## config.mk

```make
export PLATFORM = asap7
export DESIGN_NAME = ps2_key_history
export DESIGN_NICKNAME = d
export VERILOG_FILES = /design/src/rtl/ps2_key_history.sv
export SDC_FILE = /design/constraint.sdc
export NUM_CORES = 1
export LEC_CHECK = 0
export BUFFER_PORTS_ARGS = -buffer_cell BUFx2_ASAP7_75t_R
export CAP_MARGIN = 20
export CORE_MARGIN = 1
export CORE_UTILIZATION = 45
export CORNER = BC
export DETAILED_ROUTE_END_ITERATION = 7
export GPL_TIMING_DRIVEN = 0
export PLACE_DENSITY = 0.74
export SLEW_MARGIN = 0
export SYNTH_ARGS = -nofsm -noshare
export SYNTH_HDL_FRONTEND = slang
export SYNTH_SLANG_ARGS = --single-unit
```

## constraint.sdc

```tcl
# times in ps, capacitances in fF
create_clock -name clk -period 460 [get_ports clk]
set_clock_uncertainty 20 [all_clocks]
set_input_delay 46 -clock clk [delete_from_list [all_inputs] [get_ports clk]]
set_output_delay 46 -clock clk [all_outputs]
set_load 0.5 [all_outputs]
```

## src/rtl/ps2_key_history.sv

```systemverilog
// Pops set-2 scan codes from the PS/2 receiver FIFO, parses E0/F0 prefixes,
// keeps a make-code history, tracks the held key and counts presses in BCD.
module ps2_key_history #(
    parameter int DEPTH         = 3,
    parameter int REPEAT_FILTER = 1
) (
    input  logic                         clk,
    input  logic                         rst,
    input  logic [7:0]                   kb_data,
    input  logic                         kb_ready,
    input  logic                         kb_overflow,
    output logic                         kb_nextdata_n,
    input  logic                         disp_mode,
    output logic [8*DEPTH-1:0]           hist,
    output logic [$clog2(DEPTH+1)-1:0]   hist_cnt,
    output logic                         key_down,
    output logic [7:0]                   key_code,
    output logic                         key_ext,
    output logic [7:0]                   press_cnt,
    output logic                         ovf_err,
    output logic [14*DEPTH-1:0]          hex
);

    localparam int CW = $clog2(DEPTH+1);

    typedef enum logic [1:0] {H_IDLE, H_POP, H_GAP} hs_t;
    typedef enum logic [1:0] {P_NORM, P_EXT, P_BRK, P_EXTBRK} ps_t;

    hs_t        hs_q, hs_d;
    ps_t        ps_q, ps_d;
    logic [7:0] byte_q;
    logic       do_make, do_break, ev_ext;
    logic       key_match, accept_make;

    function automatic logic [6:0] seg7(input logic [3:0] v);
        case (v)
            4'h0: seg7 = 7'h40;  4'h1: seg7 = 7'h79;  4'h2: seg7 = 7'h24;  4'h3: seg7 = 7'h30;
            4'h4: seg7 = 7'h19;  4'h5: seg7 = 7'h12;  4'h6: seg7 = 7'h02;  4'h7: seg7 = 7'h78;
            4'h8: seg7 = 7'h00;  4'h9: seg7 = 7'h10;  4'hA: seg7 = 7'h08;  4'hB: seg7 = 7'h03;
            4'hC: seg7 = 7'h46;  4'hD: seg7 = 7'h21;  4'hE: seg7 = 7'h06;  default: seg7 = 7'h0E;
        endcase
    endfunction

    function automatic logic [7:0] bcd_inc(input logic [7:0] v);
        if (v[3:0] != 4'd9)      bcd_inc = {v[7:4], v[3:0] + 4'd1};
        else if (v[7:4] != 4'd9) bcd_inc = {v[7:4] + 4'd1, 4'd0};
        else                     bcd_inc = 8'h00;
    endfunction

    always_ff @(posedge clk) begin
        if (rst) begin
            hs_q <= H_IDLE;
            ps_q <= P_NORM;
        end else begin
            hs_q <= hs_d;
            ps_q <= ps_d;
        end
    end

    always_comb begin
        hs_d = hs_q;
        case (hs_q)
            H_IDLE:  if (kb_ready) hs_d = H_POP;
            H_POP:   hs_d = H_GAP;
            H_GAP:   hs_d = H_IDLE;
            default: hs_d = H_IDLE;
        endcase
    end

    // The parser only advances in H_POP, on the byte captured in H_IDLE.
    always_comb begin
        ps_d     = ps_q;
        do_make  = 1'b0;
        do_break = 1'b0;
        ev_ext   = 1'b0;
        if (hs_q == H_POP) begin
            case (ps_q)
                P_NORM: begin
                    if (byte_q == 8'hE0)      ps_d = P_EXT;
                    else if (byte_q == 8'hF0) ps_d = P_BRK;
                    else                      do_make = 1'b1;
                end
                P_EXT: begin
                    if (byte_q == 8'hF0)      ps_d = P_EXTBRK;
                    else if (byte_q == 8'hE0) ps_d = P_EXT;
                    else begin
                        do_make = 1'b1;
                        ev_ext  = 1'b1;
                        ps_d    = P_NORM;
                    end
                end
                default: begin
                    ps_d     = P_NORM;
                    ev_ext   = (ps_q == P_EXTBRK);
                    do_break = (byte_q != 8'hE0) && (byte_q != 8'hF0);
                end
            endcase
        end
    end

    assign key_match   = key_down && (key_ext == ev_ext) && (key_code == byte_q);
    assign accept_make = do_make && !((REPEAT_FILTER != 0) && key_match);

    always_ff @(posedge clk) begin
        if (rst) begin
            kb_nextdata_n <= 1'b1;
            byte_q        <= '0;
            hist          <= '0;
            hist_cnt      <= '0;
            key_down      <= 1'b0;
            key_code      <= '0;
            key_ext       <= 1'b0;
            press_cnt     <= 8'h00;
            ovf_err       <= 1'b0;
        end else begin
            kb_nextdata_n <= !((hs_q == H_IDLE) && kb_ready);
            if ((hs_q == H_IDLE) && kb_ready)
                byte_q <= kb_data;
            if (kb_overflow)
                ovf_err <= 1'b1;
            if (accept_make) begin
                hist <= {hist[8*DEPTH-9:0], byte_q};
                if (hist_cnt != CW'(DEPTH))
                    hist_cnt <= hist_cnt + 1'b1;
                press_cnt <= bcd_inc(press_cnt);
                key_down  <= 1'b1;
                key_code  <= byte_q;
                key_ext   <= ev_ext;
            end else if (do_break && key_match) begin
                key_down <= 1'b0;
            end
        end
    end

    always_comb begin
        hex = '1;
        if (!disp_mode) begin
            for (int unsigned k = 0; k < DEPTH; k++) begin
                if (k < 32'(hist_cnt)) begin
                    hex[14*k +: 7]   = seg7(hist[8*k +: 4]);
                    hex[14*k+7 +: 7] = seg7(hist[8*k+4 +: 4]);
                end
            end
        end else begin
            if (key_down) begin
                hex[6:0]  = seg7(key_code[3:0]);
                hex[13:7] = seg7(key_code[7:4]);
            end
            hex[20:14] = seg7(press_cnt[3:0]);
            hex[27:21] = seg7(press_cnt[7:4]);
        end
    end

endmodule
```

## asap7_excerpts/config.mk

```make
# From asap7/config.mk (excerpt)
# A value set with ?= is a default, which the design's own settings replace.
export DONT_USE_CELLS          = *x1p*_ASAP7* *xp*_ASAP7*
export DONT_USE_CELLS          += SDF* ICG*
export MIN_ROUTING_LAYER       ?= M2
export MIN_CLK_ROUTING_LAYER   ?= M4
export MAX_ROUTING_LAYER       ?= M7
```

## asap7_excerpts/tech.lef

```lef
# From asap7/lef/asap7_tech_1x_201209.lef (excerpt)
LAYER M1
  TYPE ROUTING ;
  DIRECTION VERTICAL ;
  PITCH 0.036 ;
  WIDTH 0.018 ;
END M1
LAYER M2
  TYPE ROUTING ;
  DIRECTION HORIZONTAL ;
  WIDTH 0.018 ;
  PITCH 0.045 0.036 ;
END M2
LAYER M3
  TYPE ROUTING ;
  DIRECTION VERTICAL ;
  PITCH 0.036 ;
  WIDTH 0.018 ;
END M3
LAYER M4
  TYPE ROUTING ;
  DIRECTION HORIZONTAL ;
  PITCH 0.048 ;
  WIDTH 0.024 ;
END M4
LAYER M5
  TYPE ROUTING ;
  DIRECTION VERTICAL ;
  PITCH 0.048 ;
  WIDTH 0.024 ;
END M5
LAYER M6
  TYPE ROUTING ;
  DIRECTION HORIZONTAL ;
  PITCH 0.064 ;
  WIDTH 0.032 ;
END M6
LAYER M7
  TYPE ROUTING ;
  DIRECTION VERTICAL ;
  PITCH 0.064 ;
  WIDTH 0.032 ;
  TYPE ROUTING ;
  DIRECTION VERTICAL ;
END M7
# From asap7/lef/asap7sc7p5t_28_R_1x_220121a.lef (excerpt)
SITE asap7sc7p5t
  CLASS CORE ;
  SIZE 0.054 BY 0.270 ;
END asap7sc7p5t
```

## asap7_excerpts/setRC.tcl

```tcl
# From asap7/setRC.tcl (excerpt)
# Resistance in kohm and capacitance in fF, per um of wire. Final timing uses extracted values instead.
set_layer_rc -layer M2 -resistance 4.62311E-02 -capacitance 1.84542E-01
set_layer_rc -layer M3 -resistance 3.63251E-02 -capacitance 1.53955E-01
set_layer_rc -layer M4 -resistance 2.03083E-02 -capacitance 1.89434E-01
set_layer_rc -layer M5 -resistance 1.93005E-02 -capacitance 1.71593E-01
set_layer_rc -layer M6 -resistance 1.18619E-02 -capacitance 1.76146E-01
set_layer_rc -layer M7 -resistance 1.25311E-02 -capacitance 1.47030E-01
set_wire_rc -signal -resistance 3.23151E-02 -capacitance 1.73323E-01
set_wire_rc -clock -resistance 5.13971E-02 -capacitance 1.44549E-01
```

## asap7_excerpts/cells.lib

```liberty
/* An excerpt, not the whole library; the values are those that the flow read. Cells: for some kinds
   of gate, the type with the most instances after synthesis of the first run. Some cells of the
   worst setup path after synthesis of the first run are included. Delay tables are given for some
   arcs of that path, cut to the rows and columns near its slews and loads. Where several tables fit
   an arc's edges, the slowest sets its delay; tables that set no delay on this path are left out.
   The other tables are samples, cut to their first index points. Units and nominal conditions, the
   same in each file, are given once. Other cells, attributes and tables are omitted. */
/* asap7/lib/NLDM/asap7sc7p5t_AO_RVT_FF_nldm_211120.lib.gz */
library (asap7sc7p5t_AO_RVT_FF_nldm_211120) {
  delay_model : table_lookup;
  capacitive_load_unit (1,ff);
  leakage_power_unit : "1pW";
  time_unit : "1ps";
  voltage_unit : "1V";
  nom_temperature : 0;
  nom_voltage : 0.77;
  operating_conditions (PVT_0P77V_0C) {
    process : 1;
    temperature : 0;
    voltage : 0.77;
  }
  lu_table_template (delay_template_7x7_x1) {
    variable_1 : input_net_transition;
    variable_2 : total_output_net_capacitance;
  }
  cell (AO21x1_ASAP7_75t_R) {
    area : 0.08748;
    leakage_power () {
      value : 82.0151;
    }
    pin (Y) {
      direction : output;
      function : "(A1 * A2) + (B)";
    }
    pin (A1) {
      direction : input;
      capacitance : 0.620008;
      rise_capacitance : 0.620008;
      fall_capacitance : 0.611597;
    }
    pin (A2) {
      direction : input;
      capacitance : 0.634173;
      rise_capacitance : 0.634173;
      fall_capacitance : 0.634001;
    }
    pin (B) {
      direction : input;
      capacitance : 0.634463;
      rise_capacitance : 0.626818;
      fall_capacitance : 0.634463;
    }
  }
  cell (AO21x2_ASAP7_75t_R) {
    area : 0.10206;
    pin (Y) {
      direction : output;
      function : "(A1 * A2) + (B)";
      timing () {
        related_pin : "B";
        timing_sense : positive_unate;
        timing_type : combinational;
        when : "(!A1 * A2)";
        cell_rise (delay_template_7x7_x1) {
          index_1 ("5, 10");
          index_2 ("1.44, 2.88");
          values ( \
            "11.8225, 14.0856", \
            "13.3961, 15.6574" \
          );
        }
      }
    }
    pin (A1) {
      direction : input;
      capacitance : 0.619635;
      rise_capacitance : 0.619635;
      fall_capacitance : 0.612907;
    }
    pin (A2) {
      direction : input;
      capacitance : 0.635558;
      rise_capacitance : 0.635482;
      fall_capacitance : 0.635558;
    }
    pin (B) {
      direction : input;
      capacitance : 0.635811;
      rise_capacitance : 0.628616;
      fall_capacitance : 0.635811;
    }
  }
}
/* asap7/lib/NLDM/asap7sc7p5t_INVBUF_RVT_FF_nldm_220122.lib.gz */
library (asap7sc7p5t_INVBUF_RVT_FF_nldm_211120) {
  lu_table_template (delay_template_7x7_x1) {
    variable_1 : input_net_transition;
    variable_2 : total_output_net_capacitance;
  }
  cell (BUFx3_ASAP7_75t_R) {
    area : 0.08748;
    pin (Y) {
      direction : output;
      function : "A";
      timing () {
        related_pin : "A";
        timing_sense : positive_unate;
        timing_type : combinational;
        cell_fall (delay_template_7x7_x1) {
          index_1 ("5, 10");
          index_2 ("2.88, 5.76");
          values ( \
            "13.7857, 16.5021", \
            "15.4008, 18.1104" \
          );
        }
      }
    }
    pin (A) {
      direction : input;
      capacitance : 0.693513;
      rise_capacitance : 0.693366;
      fall_capacitance : 0.693513;
    }
  }
  cell (INVx1_ASAP7_75t_R) {
    area : 0.04374;
    leakage_power () {
      value : 32.6162;
    }
    pin (Y) {
      direction : output;
      function : "!A";
    }
    pin (A) {
      direction : input;
      capacitance : 0.683716;
      rise_capacitance : 0.683678;
      fall_capacitance : 0.683716;
    }
  }
}
/* asap7/lib/NLDM/asap7sc7p5t_OA_RVT_FF_nldm_211120.lib.gz */
library (asap7sc7p5t_OA_RVT_FF_nldm_211120) {
  lu_table_template (delay_template_7x7_x1) {
    variable_1 : input_net_transition;
    variable_2 : total_output_net_capacitance;
  }
  cell (OA211x2_ASAP7_75t_R) {
    area : 0.11664;
    leakage_power () {
      value : 109.87;
    }
    pin (Y) {
      direction : output;
      function : "(A1 * B * C) + (A2 * B * C)";
      timing () {
        related_pin : "C";
        timing_sense : positive_unate;
        timing_type : combinational;
        when : "(A1 * A2 * B)";
        cell_fall (delay_template_7x7_x1) {
          index_1 ("10, 20, 40");
          index_2 ("1.44, 2.88, 5.76");
          values ( \
            "28.6706, 31.5883, 36.2155", \
            "31.9513, 34.8739, 39.486", \
            "39.046, 41.9706, 46.5695" \
          );
        }
      }
    }
    pin (A1) {
      direction : input;
      capacitance : 0.541166;
      rise_capacitance : 0.536639;
      fall_capacitance : 0.541166;
    }
    pin (A2) {
      direction : input;
      capacitance : 0.570419;
      rise_capacitance : 0.570067;
      fall_capacitance : 0.570419;
    }
    pin (B) {
      direction : input;
      capacitance : 0.437017;
      rise_capacitance : 0.437017;
      fall_capacitance : 0.430291;
    }
    pin (C) {
      direction : input;
      capacitance : 0.447261;
      rise_capacitance : 0.447261;
      fall_capacitance : 0.439142;
    }
  }
}
/* asap7/lib/NLDM/asap7sc7p5t_SIMPLE_RVT_FF_nldm_211120.lib.gz */
library (asap7sc7p5t_SIMPLE_RVT_FF_nldm_250407) {
  lu_table_template (delay_template_7x7) {
    variable_1 : input_net_transition;
    variable_2 : total_output_net_capacitance;
  }
  cell (AND2x4_ASAP7_75t_R) {
    area : 0.1458;
    pin (Y) {
      direction : output;
      function : "(A * B)";
      timing () {
        related_pin : "A";
        timing_sense : positive_unate;
        timing_type : combinational;
        cell_fall (delay_template_7x7) {
          index_1 ("20, 40");
          index_2 ("2.88, 5.76");
          values ( \
            "19.2737, 21.5035", \
            "24.3851, 26.717" \
          );
        }
      }
    }
    pin (A) {
      direction : input;
      capacitance : 1.12829;
      rise_capacitance : 1.12829;
      fall_capacitance : 1.10568;
    }
    pin (B) {
      direction : input;
      capacitance : 1.0873;
      rise_capacitance : 1.08537;
      fall_capacitance : 1.0873;
    }
  }
  cell (NAND2x1_ASAP7_75t_R) {
    area : 0.08748;
    cell_leakage_power : 73.0228;
    leakage_power () {
      value : 73.0228;
    }
    pin (Y) {
      direction : output;
      function : "(!A) + (!B)";
    }
    pin (A) {
      direction : input;
      capacitance : 1.07898;
      rise_capacitance : 1.07898;
      fall_capacitance : 1.04531;
    }
    pin (B) {
      direction : input;
      capacitance : 1.08055;
      rise_capacitance : 1.07894;
      fall_capacitance : 1.08055;
    }
  }
  cell (NAND3x1_ASAP7_75t_R) {
    area : 0.16038;
    pin (Y) {
      direction : output;
      function : "(!A) + (!B) + (!C)";
      timing () {
        related_pin : "A";
        timing_sense : negative_unate;
        timing_type : combinational;
        cell_fall (delay_template_7x7) {
          index_1 ("20, 40, 80");
          index_2 ("0.72, 1.44");
          values ( \
            "7.79301, 10.0802", \
            "9.18388, 12.2122", \
            "10.3657, 14.3088" \
          );
        }
      }
    }
    pin (A) {
      direction : input;
      capacitance : 1.42068;
      rise_capacitance : 1.41627;
      fall_capacitance : 1.42068;
    }
    pin (B) {
      direction : input;
      capacitance : 1.38196;
      rise_capacitance : 1.38196;
      fall_capacitance : 1.33708;
    }
    pin (C) {
      direction : input;
      capacitance : 1.33341;
      rise_capacitance : 1.33341;
      fall_capacitance : 1.28371;
    }
  }
}
/* asap7/lib/NLDM/asap7sc7p5t_SEQ_RVT_FF_nldm_220123.lib */
library (asap7sc7p5t_SEQ_RVT_FF_nldm_220123) {
  lu_table_template (delay_template_7x7) {
    variable_1 : input_net_transition;
    variable_2 : total_output_net_capacitance;
  }
  power_lut_template (passive_power_template_7x1) {
    variable_1 : input_transition_time;
  }
  cell (DFFHQNx1_ASAP7_75t_R) {
    area : 0.2916;
    leakage_power () {
      value : 150.698;
    }
    pin (QN) {
      direction : output;
      function : "IQN";
      timing () {
        related_pin : "CLK";
        timing_sense : non_unate;
        timing_type : rising_edge;
        cell_rise (delay_template_7x7) {
          index_1 ("5, 10, 20");
          index_2 ("2.88, 5.76");
          values ( \
            "42.5329, 51.6495", \
            "44.0722, 53.2093", \
            "46.6707, 55.7888" \
          );
        }
      }
    }
    pin (CLK) {
      direction : input;
      capacitance : 0.52201;
      rise_capacitance : 0.517449;
      fall_capacitance : 0.52201;
      internal_power () {
        when : "(!D * !QN)";
        fall_power (passive_power_template_7x1) {
          index_1 ("5, 10");
          values ( \
            "0.729938, 0.724046" \
          );
        }
      }
    }
    pin (D) {
      direction : input;
      capacitance : 0.62135;
      rise_capacitance : 0.62135;
      fall_capacitance : 0.619256;
    }
    ff (IQN,IQNN) {
      clocked_on : "CLK";
      next_state : "!D";
    }
  }
}
```

**Cells and area after synthesis of the first run, for the excerpt's cell types**

Instances and area:

| cell type | number | total area (µm²) |
|---|---|---|
| DFFHQNx1 | 106 | 30.910 |
| AO21x1 | 66 | 5.774 |
| NAND2x1 | 52 | 4.549 |
| INVx1 | 51 | 2.231 |
| OA211x2 | 48 | 5.599 |
| BUFx3 | 8 | 0.700 |
| NAND3x1 | 4 | 0.642 |
| AO21x2 | 2 | 0.204 |
| AND2x4 | 1 | 0.146 |
| types not in the excerpt (35) | 380 | 38.754 |
| total | 718 | 89.507 |

**Slew, load and delay along the worst setup path after synthesis of the first run**

No wires, ideal clock.

- Path type: reg2reg
- Launch clock arrival: 0.0 ps

Arc by arc:

| cell type | timing arc | transitions | input transition (ps) | fanout | output load (fF) | cell delay (ps) |
|---|---|---|---|---|---|---|
| DFFHQNx1 | CLK->QN | rise->rise | 0.0 | 6 | 4.65 | 46.6 |
| NAND3x1 | A->Y | rise->fall | 35.8 | 1 | 0.56 | 8.3 |
| OR5x2 | E->Y | fall->fall | 12.4 | 6 | 4.62 | 47.0 |
| AND2x4 | A->Y | fall->fall | 22.6 | 2 | 1.96 | 19.2 |
| BUFx6f | A->Y | fall->fall | 6.4 | 10 | 6.65 | 14.2 |
| BUFx3 | A->Y | fall->fall | 9.0 | 10 | 5.16 | 17.2 |
| OA211x2 | C->Y | fall->fall | 11.8 | 1 | 0.98 | 28.3 |
| AOI211x1 | B->Y | fall->rise | 10.1 | 1 | 0.69 | 10.4 |
| BUFx3 | A->Y | rise->rise | 17.4 | 10 | 6.63 | 20.5 |
| AND3x1 | C->Y | rise->rise | 16.5 | 3 | 2.48 | 24.4 |
| OA21x2 | A1->Y | rise->rise | 19.7 | 1 | 0.63 | 18.6 |
| AO21x2 | B->Y | rise->rise | 6.6 | 1 | 0.62 | 11.0 |

- Arrival time: 265.7 ps
- Required time: 425.0 ps
- Setup slack: 159.3 ps

==> results of run 1 <==
## worst max-delay path, stage by stage, from the launching register on
cell	delay, ps
DFFHQNx1	57
NAND3x1	9
OR5x2	48
AND2x4	20
BUFx6f	15
OAI21x1	14
BUFx6f	22
BUFx2	28
AND3x1	20
AO21x1	15
AO22x1	17
AO221x1	21
## power breakdown
part           internal, W  switching (W)  leakage [nW]
clock            0.0000906       0.000111          1.41
sequential        0.000373      0.0000146          17.0
combinational    0.0000694      0.0000724          52.7
total             0.000533       0.000198          71.1
## cell type report
class / count / area [um^2]
clock inverters: 1 / 0.0729
repair buffers: 108 / 7.87
clock buffers: 15 / 1.72
fillers: 1024 / 91.2
well taps: 102 / 2.97
flip-flops and latches: 106 / 30.9
plain buffers: 60 / 5.00
inverters: 70 / 3.47
multi-input cells: 482 / 50.1
## metal layers
metal | global-route usage (%) | vias up
M6 | 0 | 0
M1 | - | 2735
M5 | 2.16 | 0
M3 | 16.8 | 397
M7 | 0 | -
M4 | 2.58 | 66
M2 | 21.2 | 3559
## cell families (layout without fill, tap and decap cells)
group           count (synthesis)  after routing  share of synthesized area (%)
simple gates                  250            250                           25.7
flops                         106            106                           34.5
buf+inv                       130            254                           9.46
xor+xnor                       13             13                           2.33
fa+ha+maj                       2              2                          0.293
compound gates                217            217                           27.7
## stage by stage
stage	setup WS (ps)	area [um^2]	power, W	utilization, %
2_1_floorplan	159	89.5	0.000509	-
5_1_grt	126	102	0.000751	52.8
3_5_place_dp	141	99.6	0.000542	51.5
6_report	136	102	0.000731	52.8
3_3_place_gp	141	99.6	0.000541	51.5
4_1_cts	141	102	0.000735	52.8
## cell usage after synthesis, types with 10 or more instances
cell      instances  area share, %
NOR2x1           45            4.4
NAND2x1          52            5.1
AND3x1           39            3.8
INVx1            51            2.5
OR3x1            22            2.2
AOI21x1          21            2.7
OA21x2           26            3.0
OR4x1            17            1.9
AND4x1           11            1.3
AO22x1           10            1.5
XNOR2x2          10            1.8
AO21x1           66            6.5
AND2x2           34            3.3
AOI22x1          10            1.6
INVx2            12           0.78
OR2x2            15            1.5
BUFx2            45            3.7
DFFHQNx1        106             35
OA211x2          48            6.3
## final timing paths
| path | start | end | slack, ps | cells after the start |
|---|---|---|---|---|
| worst max-delay path | byte_q[1]$_SDFFE_PP0P_ | flip-flop | 136 | 11 |
| worst min-delay path | kb_data[7] | byte_q[7]$_SDFFE_PP0P_ | 5 | 3 |
| worst max register to register | byte_q[1]$_SDFFE_PP0P_ | flip-flop | 136 | 11 |
| worst min register to register | key_down$_SDFFE_PP0P_ | key_down$_SDFFE_PP0P_ | 24 | 1 |
==> impl_metrics.env, run 1 <==
export IMPL_hold_violations=0
export IMPL_place_inst=918
export IMPL_top_layer="M5"
export IMPL_drt_wirelength_per_cell_um=2.00
export IMPL_cp_required_ps=481
export IMPL_die_h_um=16.1
export IMPL_antenna_cells=0
export IMPL_slew_violations=0
export IMPL_cts_buffers=9
export IMPL_initial_core_util_pct=46.3
export IMPL_core_area_um2=193
export IMPL_cts_tree="done"
export IMPL_port_buffers=98
export IMPL_hpwl_mm=1.42
export IMPL_via_per_inst=7.16
export IMPL_grt_start_max_net_pins=16
export IMPL_status="finished, final reports clean"
export IMPL_die_area_um2=259
export IMPL_rsz0062_at_grt="no"
export IMPL_synth_seq_cells=106
export IMPL_overflow=0
export IMPL_whs_ps=4.78
export IMPL_grt_pass1_vias=6014
export IMPL_clock_path_buffers=2
export IMPL_via_count=6757
export IMPL_area_delta_synth_final_pct=14.1
export IMPL_synth_seq_area_share_pct=34.5
export IMPL_htree_levels=3
export IMPL_max_slew_margin_pct=74.6
export IMPL_drt_pass1_iterations=4
export IMPL_ant_nets=0
export IMPL_nets=850
export IMPL_cts_resized=0
export IMPL_final_setup_viol_count=0
export IMPL_cp_max_fo=10
export IMPL_cts_sinks=106
export IMPL_grt_pass1_wl_mm=2.99
export IMPL_cap_viol_max_count=0
export IMPL_start_kind="flip-flop"
export IMPL_leakage_nw=71.1
export IMPL_cp_arrival_ps=345
export IMPL_wl_m4_um=173
export IMPL_drt_iter0_markers=192
export IMPL_wl_m2_um=765
export IMPL_synthArstFlopShare_pct=0
export IMPL_track_usage_pct=8.76
export IMPL_wl_m3_um=889
export IMPL_clockRootBuffer="BUFx4"
export IMPL_synth_ff_type="DFFHQNx1"
export IMPL_yosysUniqueCellTypes=44
export IMPL_route_detailed_drc=0
export IMPL_wl_mm=1.89
export IMPL_max_freq_ghz=3.09
export IMPL_synthCells=718
export IMPL_final_cell_mix="BUFx2, DFFHQNx1, AO21x1"
export IMPL_drive_gt1_share_pct=42.2
export IMPL_die_w_um=16.1
export IMPL_min_period_ps=324
export IMPL_vdd_drop_max_uv=2080
export IMPL_p_per_area_nw_per_um2=7160
export IMPL_rows=51
export IMPL_syn_area_um2=89.5
export IMPL_finalNonFillerCells=944
export IMPL_clkSlewWorstSetupHoldPaths_ps=23
export IMPL_ctsHoldBuffers=10
export IMPL_clk_latency_ps=51
export IMPL_worst_pin_slew_ps=81.4
export IMPL_final_common_cell="BUFx2"
export IMPL_avgSynthCellArea_um2=0.125
export IMPL_ios=101
export IMPL_cts_setup_buffers=0
export IMPL_synth_net_count=731
export IMPL_criticalPathCategory="flip-flop to flip-flop"
export IMPL_timing_final_crit_share_pct=70.4
export IMPL_endpoint_kind="flip-flop"
export IMPL_hold_path_class="input pin to flip-flop"
export IMPL_fin_tns_setup_ps=0
export IMPL_ys_warn_count=1
export IMPL_gp_congestion=0.559
(Power assumes the default switching activity.)
==> run 2: changes to the inputs <==
Settings changed: ABC_AREA set to 1.
Clock period 460 ps to 340 ps, I/O delays scaled along.
==> impl_metrics.env, run 2 <==
export IMPL_hold_path_class="input pin to flip-flop"
export IMPL_timing_final_crit_share_pct=97.7
export IMPL_leakage_nw=73.2
export IMPL_total_power_w=0.00119
export IMPL_ios=101
export IMPL_grt_pass1_vias=5904
export IMPL_power_switching_w=0.000352
export IMPL_final_core_util_pct=54.3
export IMPL_clock_path_buffers=2
export IMPL_cts_sinks=106
export IMPL_gp_congestion=0.569
export IMPL_wl_mm=1.76
export IMPL_synthCells=753
export IMPL_slew_violations=0
export IMPL_synth_top_cell_by_area="DFFHQNx1"
export IMPL_drive_gt1_share_pct=33.4
export IMPL_vdd_drop_max_uv=3540
export IMPL_max_slew_margin_pct=77.4
export IMPL_synth_top_area_share_pct=33.4
export IMPL_port_buffers=99
export IMPL_startpoint="byte_q[7]$_SDFFE_PP0P_"
export IMPL_track_usage_pct=8.07
export IMPL_synth_seq_area_share_pct=33.4
export IMPL_cts_buffers=9
export IMPL_yosysUniqueCellTypes=34
export IMPL_grt_start_max_net_pins=17
export IMPL_synthArstFlopShare_pct=0
export IMPL_grt_pass1_wl_mm=2.79
export IMPL_cp_arrival_ps=354
export IMPL_htree_levels=3
export IMPL_hold_violations=0
export IMPL_r2r_setup_slack_ps=8
export IMPL_place_area_um2=103
export IMPL_cp_required_ps=362
export IMPL_status="finished, final reports clean"
export IMPL_yosysMostFrequentCell="NAND2x1"
export IMPL_fin_tns_setup_ps=0
export IMPL_criticalPathCategory="flip-flop to flip-flop"
export IMPL_reg2reg_from="byte_q[7]$_SDFFE_PP0P_"
export IMPL_final_common_cell="NAND2x1"
export IMPL_clockRootBuffer="BUFx4"
export IMPL_cp_max_fo=8
export IMPL_cpMaxStageDelayCell="DFFHQNx1"
export IMPL_die_area_um2=267
export IMPL_max_freq_ghz=3.01
export IMPL_swShare_pct=29.5
export IMPL_synth_commonest_cells="NAND2x1, DFFHQNx1, INVx1"
export IMPL_worst_pin_slew_ps=72.3
export IMPL_via_per_inst=6.25
export IMPL_ys_warn_count=1
export IMPL_synth_seq_cells=106
export IMPL_endpoint_kind="flip-flop"
export IMPL_antenna_cells=0
export IMPL_synthTopCellsByArea="DFFHQNx1, NAND2x1, NOR2x1"
export IMPL_cp_num_buf_inv=5
export IMPL_power_share_combinational_pct=25.2
export IMPL_p_int_w=0.000841
export IMPL_clkSlewWorstSetupHoldPaths_ps=23
export IMPL_clkPwrFrac_pct=28.2
export IMPL_ant_nets=0
export IMPL_fin_area_um2=109
export IMPL_rsz0062_at_grt="yes"
export IMPL_syn_area_um2=92.6
export IMPL_final_setup_viol_count=0
export IMPL_core_area_um2=201
export IMPL_overflow=0
export IMPL_hpwl_mm=1.36
export IMPL_via_count=6348
export IMPL_cp_top_family="compound AO/OA/AOI/OAI gates"
export IMPL_drt_pass1_iterations=3
export IMPL_ff2ff_path_depth=17
export IMPL_synth_ff_type="DFFHQNx1"
export IMPL_synth_net_count=766
export IMPL_initial_core_util_pct=46.1
export IMPL_cap_viol_max_count=0
export IMPL_min_period_ps=332
export IMPL_area_delta_synth_final_pct=18.0
export IMPL_die_h_um=16.3
export IMPL_nets=919
export IMPL_crit_top_cell="OAI21x1"
export IMPL_p_per_area_nw_per_um2=10900
export IMPL_die_w_um=16.3
export IMPL_pwr_share_seq_pct=46.6
export IMPL_route_detailed_drc=0
export IMPL_cts_tree="done"
export IMPL_final_cell_mix="NAND2x1, BUFx2, DFFHQNx1"
export IMPL_start_kind="flip-flop"
export IMPL_max_stage_delay_ps=39
export IMPL_clk_latency_ps=51
export IMPL_avgSynthCellArea_um2=0.123
export IMPL_crit_chain="BUFx4f, NOR2x2, NAND2x1, INVx2, OAI21x1, OAI21x1, NOR2x2, INVx1, AOI21x1, BUFx3, NAND2x1, NOR2x1, OAI21x1, INVx3, OAI21x1, NOR2x1, NOR2x1"
export IMPL_drt_iter0_markers=127
export IMPL_drt_wirelength_per_cell_um=1.74
export IMPL_rows=52
export IMPL_path_depth=17
[run 2: cell types whose count changed in the layout (fill, tap and decap cells not counted), moves of 12 or more]
cell and change:
OR4x1 -15, OAI21x1 +42, AND2x2 -17, OR2x2 -12
NOR2x1 +28, BUFx3 +20, NAND3x1 +19, OA211x2 -40
INVx1 +31, AO21x1 -36, AND3x1 -27, BUFx2 -12
NAND2x1 +105
[run 2: timing repair]
action | 4_1_cts | 5_1_grt
hold buffers | 22 | 1
pin swaps | 1 | 8
gates resized for setup | 1 | 11
endpoints found under the hold margin | 12 | 1
endpoints found under the setup margin | 52 | 51
setup buffers | 4 | 16
[run 2: worst min-delay path by stage]
stage / start / to / slack, ps / cells past startpoint
final: kb_data[5] / byte_q[5]$_SDFFE_PP0P_ / 5 / 4
after global routing: kb_data[3] / byte_q[3]$_SDFFE_PP0P_ / 2 / 4
after CTS: kb_data[4] / byte_q[4]$_SDFFE_PP0P_ / 0.02 / 4
after detailed placement: hs_q[1]$_SDFFE_PP0P_ / hs_q[1]$_SDFFE_PP0P_ / 23 / 1
after global placement: hs_q[1]$_SDFFE_PP0P_ / hs_q[1]$_SDFFE_PP0P_ / 23 / 1
after floorplan: kb_overflow / ovf_err$_SDFFE_PP0P_ / 19 / 1
[run 2: final cells by class]
class / count / area [um^2]
flip-flops and latches: 106 / 30.9
inverters: 109 / 5.32
clock inverters: 1 / 0.0729
repair buffers: 142 / 10.7
clock buffers: 15 / 2.33
plain buffers: 39 / 3.43
multi-input cells: 499 / 53.4
fillers: 1091 / 91.7
well taps: 104 / 3.03
[run 2: power groups by stage]
stage / sequential, W / clock (W) / combinational, W
2_1_floorplan: 0.000571 / 0 / 0.000235
3_3_place_gp: 0.000575 / 0 / 0.000284
3_5_place_dp: 0.000575 / 0 / 0.000285
4_1_cts: 0.000556 / 0.000341 / 0.000294
5_1_grt: 0.000558 / 0.000352 / 0.000315
6_report: 0.000556 / 0.000336 / 0.000301
[run 2: worst register-to-register path: cells and delay by family, from the launching register on]
kind,cells,stage delay [ps]
buffers and inverters,5,82
DFF,1,39
AOI/OAI and AO/OA,5,98
and+or+nand+nor,7,83
[run 2: logic make-up after synthesis]
group	after synthesis	share of synthesized area [%]
buffers and inverters	148	9.28
AOI/OAI and AO/OA	156	19.3
and+or+nand+nor	326	35.1
xor gates and xnor gates	17	2.95
DFF	106	33.4
[run 2: metrics by stage]
stage | hold WS, ps | instances | setup slack, ps
after detailed placement | 23.4 | 956 | -17.2
after global placement | 22.9 | 956 | -15.3
final | 4.78 | 1015 | 7.87
after global routing | 1.71 | 1015 | -3.33
after floorplan | 19.1 | 753 | 13.9
after CTS | 0.0234 | 998 | 0.586
[run 2: routing by layer]
| layer | vias up | wire length [um] | track usage [%] |
|---|---|---|---|
| M1 | 2672 | - | - |
| M2 | 3342 | 704 | 18.8 |
| M3 | 276 | 846 | 15.9 |
| M4 | 58 | 163 | 2.53 |
| M5 | 0 | 47 | 2.03 |
| M6 | 0 | 0 | 0 |
| M7 | - | 0 | 0 |
==> run 3: changes to the inputs <==
Settings changed: ABC_AREA 1 to not set, SLEW_MARGIN 0 to 20.
==> impl_metrics.env, run 3 (synthesized netlist as in run 1, its figures left out) <==
export IMPL_cpMaxStageDelayCell="DFFHQNx1"
export IMPL_min_period_ps=325
export IMPL_cap_viol_max_count=0
export IMPL_clk_latency_ps=52
export IMPL_status="finished, final reports clean"
export IMPL_hold_violations=0
export IMPL_finalNonFillerCells=954
export IMPL_htree_levels=3
export IMPL_die_w_um=16.1
export IMPL_dp_slack_ps=20.9
export IMPL_wl_m4_um=175
export IMPL_grt_start_max_net_pins=16
export IMPL_criticalPathCategory="flip-flop to flip-flop"
export IMPL_max_freq_ghz=3.08
export IMPL_timing_final_crit_share_pct=95.6
export IMPL_wl_mm=1.90
export IMPL_crit_chain="NAND3x1, OR5x2, AND2x4, BUFx6f, OAI21x1, BUFx6f, BUFx2, AND3x1, AO21x1, AO22x1, AO221x1"
export IMPL_drt_iter0_markers=196
export IMPL_endpoint_kind="flip-flop"
export IMPL_hpwl_mm=1.42
export IMPL_initial_core_util_pct=46.3
export IMPL_area_delta_synth_final_pct=14.9
export IMPL_ant_nets=0
export IMPL_start_kind="flip-flop"
export IMPL_overflow=0
export IMPL_max_slew_margin_pct=74.5
export IMPL_drt_pass1_iterations=4
export IMPL_rsz0062_at_grt="no"
export IMPL_rows=51
export IMPL_clockRootBuffer="BUFx4"
export IMPL_grt_pass1_wl_mm=3.01
export IMPL_final_cell_mix="BUFx2, DFFHQNx1, AO21x1"
export IMPL_clkSlewWorstSetupHoldPaths_ps=24
export IMPL_track_usage_pct=8.81
export IMPL_cp_arrival_ps=345
export IMPL_drive_gt1_share_pct=42.8
export IMPL_gp_congestion=0.559
export IMPL_port_buffers=98
export IMPL_clock_path_buffers=2
export IMPL_grt_pass1_vias=6052
export IMPL_hold_path_end="byte_q[7]$_SDFFE_PP0P_"
export IMPL_fin_tns_setup_ps=0
export IMPL_core_area_um2=193
export IMPL_cp_required_ps=360
export IMPL_crit_top_cell="BUFx6f"
export IMPL_cp_max_fo=10
export IMPL_via_per_inst=7.17
export IMPL_route_detailed_drc=0
export IMPL_wl_m3_um=897
export IMPL_die_h_um=16.1
export IMPL_antenna_cells=0
export IMPL_cts_buffers=9
export IMPL_final_common_cell="BUFx2"
export IMPL_cts_sinks=106
export IMPL_wl_m2_um=766
export IMPL_min_from="kb_data[7]"
export IMPL_die_area_um2=259
export IMPL_reg2reg_from="byte_q[1]$_SDFFE_PP0P_"
export IMPL_vdd_drop_max_uv=2820
export IMPL_cts_tree="done"
export IMPL_r2r_setup_slack_ps=15
export IMPL_p_per_area_nw_per_um2=9640
export IMPL_place_inst=918
export IMPL_final_setup_viol_count=0
export IMPL_drt_wirelength_per_cell_um=1.99
export IMPL_slew_violations=0
export IMPL_nets=860
export IMPL_cts_setup_buffers=0
export IMPL_hold_path_class="input pin to flip-flop"
export IMPL_worst_pin_slew_ps=81.5
export IMPL_via_count=6839
export IMPL_max_stage_delay_ps=57
export IMPL_ff2ff_path_depth=11
export IMPL_ios=101
export IMPL_fin_ws_ps=14.8
export IMPL_hold_depth=4
export IMPL_leakage_nw=71.6
==> run 3: layer usage <==
layer  up-vias  part of all wire [%]  track usage (%)
M3         397                    47             17.0
M5           0                   3.0             2.16
M6           0                     0                0
M7           -                     0                0
M4          61                   9.2             2.61
M1        2755                     -                -
M2        3626                    40             21.2
==> run 3: worst max path at each step <==
| stage | start | endpoint | slack, ps | depth (start not counted) |
|---|---|---|---|---|
| 4_1_cts | hist[5]$_SDFFE_PP0P_ | flip-flop | 21 | 11 |
| 6_report | byte_q[1]$_SDFFE_PP0P_ | flip-flop | 15 | 11 |
| 5_1_grt | hist[5]$_SDFFE_PP0P_ | flip-flop | 6 | 11 |
| 3_3_place_gp | byte_q[1]$_SDFFE_PP0P_ | flip-flop | 21 | 11 |
| 3_5_place_dp | byte_q[1]$_SDFFE_PP0P_ | flip-flop | 21 | 11 |
| 2_1_floorplan | byte_q[1]$_SDFFE_PP0P_ | flip-flop | 39 | 11 |
==> run 3: what timing repair did <==
action | in CTS | in global routing
gates resized for setup | 0 | 0
hold buffers | 20 | 0
hold endpoints to repair | 10 | 0
==> run 3: final cells by class <==
class	instances	area [um^2]
multi-input cells	482	50.1
well taps	102	2.97
repair buffers	118	8.60
flip-flops and latches	106	30.9
inverters	70	3.47
fillers	1020	90.5
clock inverters	1	0.0729
clock buffers	15	1.72
plain buffers	60	5.00
==> run 3: report_power, final <==
group          internal (W)  switching, W  total, W  leakage (nW)
logic             0.0000958     0.0000987  0.000195          53.1
clock network      0.000123      0.000150  0.000273          1.41
registers          0.000505     0.0000198  0.000525          17.0
total              0.000723      0.000269  0.000992          71.6
==> run 3: stage by stage <==
step	utilization, %	instance area [um^2]	hold slack (ps)	power (W)
after floorplan	-	89.5	19.6	0.000688
after global routing	53.2	103	1.97	0.00102
after global placement	51.5	99.6	22.9	0.000732
after detailed placement	51.5	99.6	23.1	0.000733
final	53.2	103	3.73	0.000992
after CTS	53.2	103	3.10	0.000996
==> run 3: critical path, delay by kind of cell, from the launching register on <==
family	cells	cell delay (ps)
compound gates	4	66
simple gates	4	98
flops	1	57
buf+inv	3	65
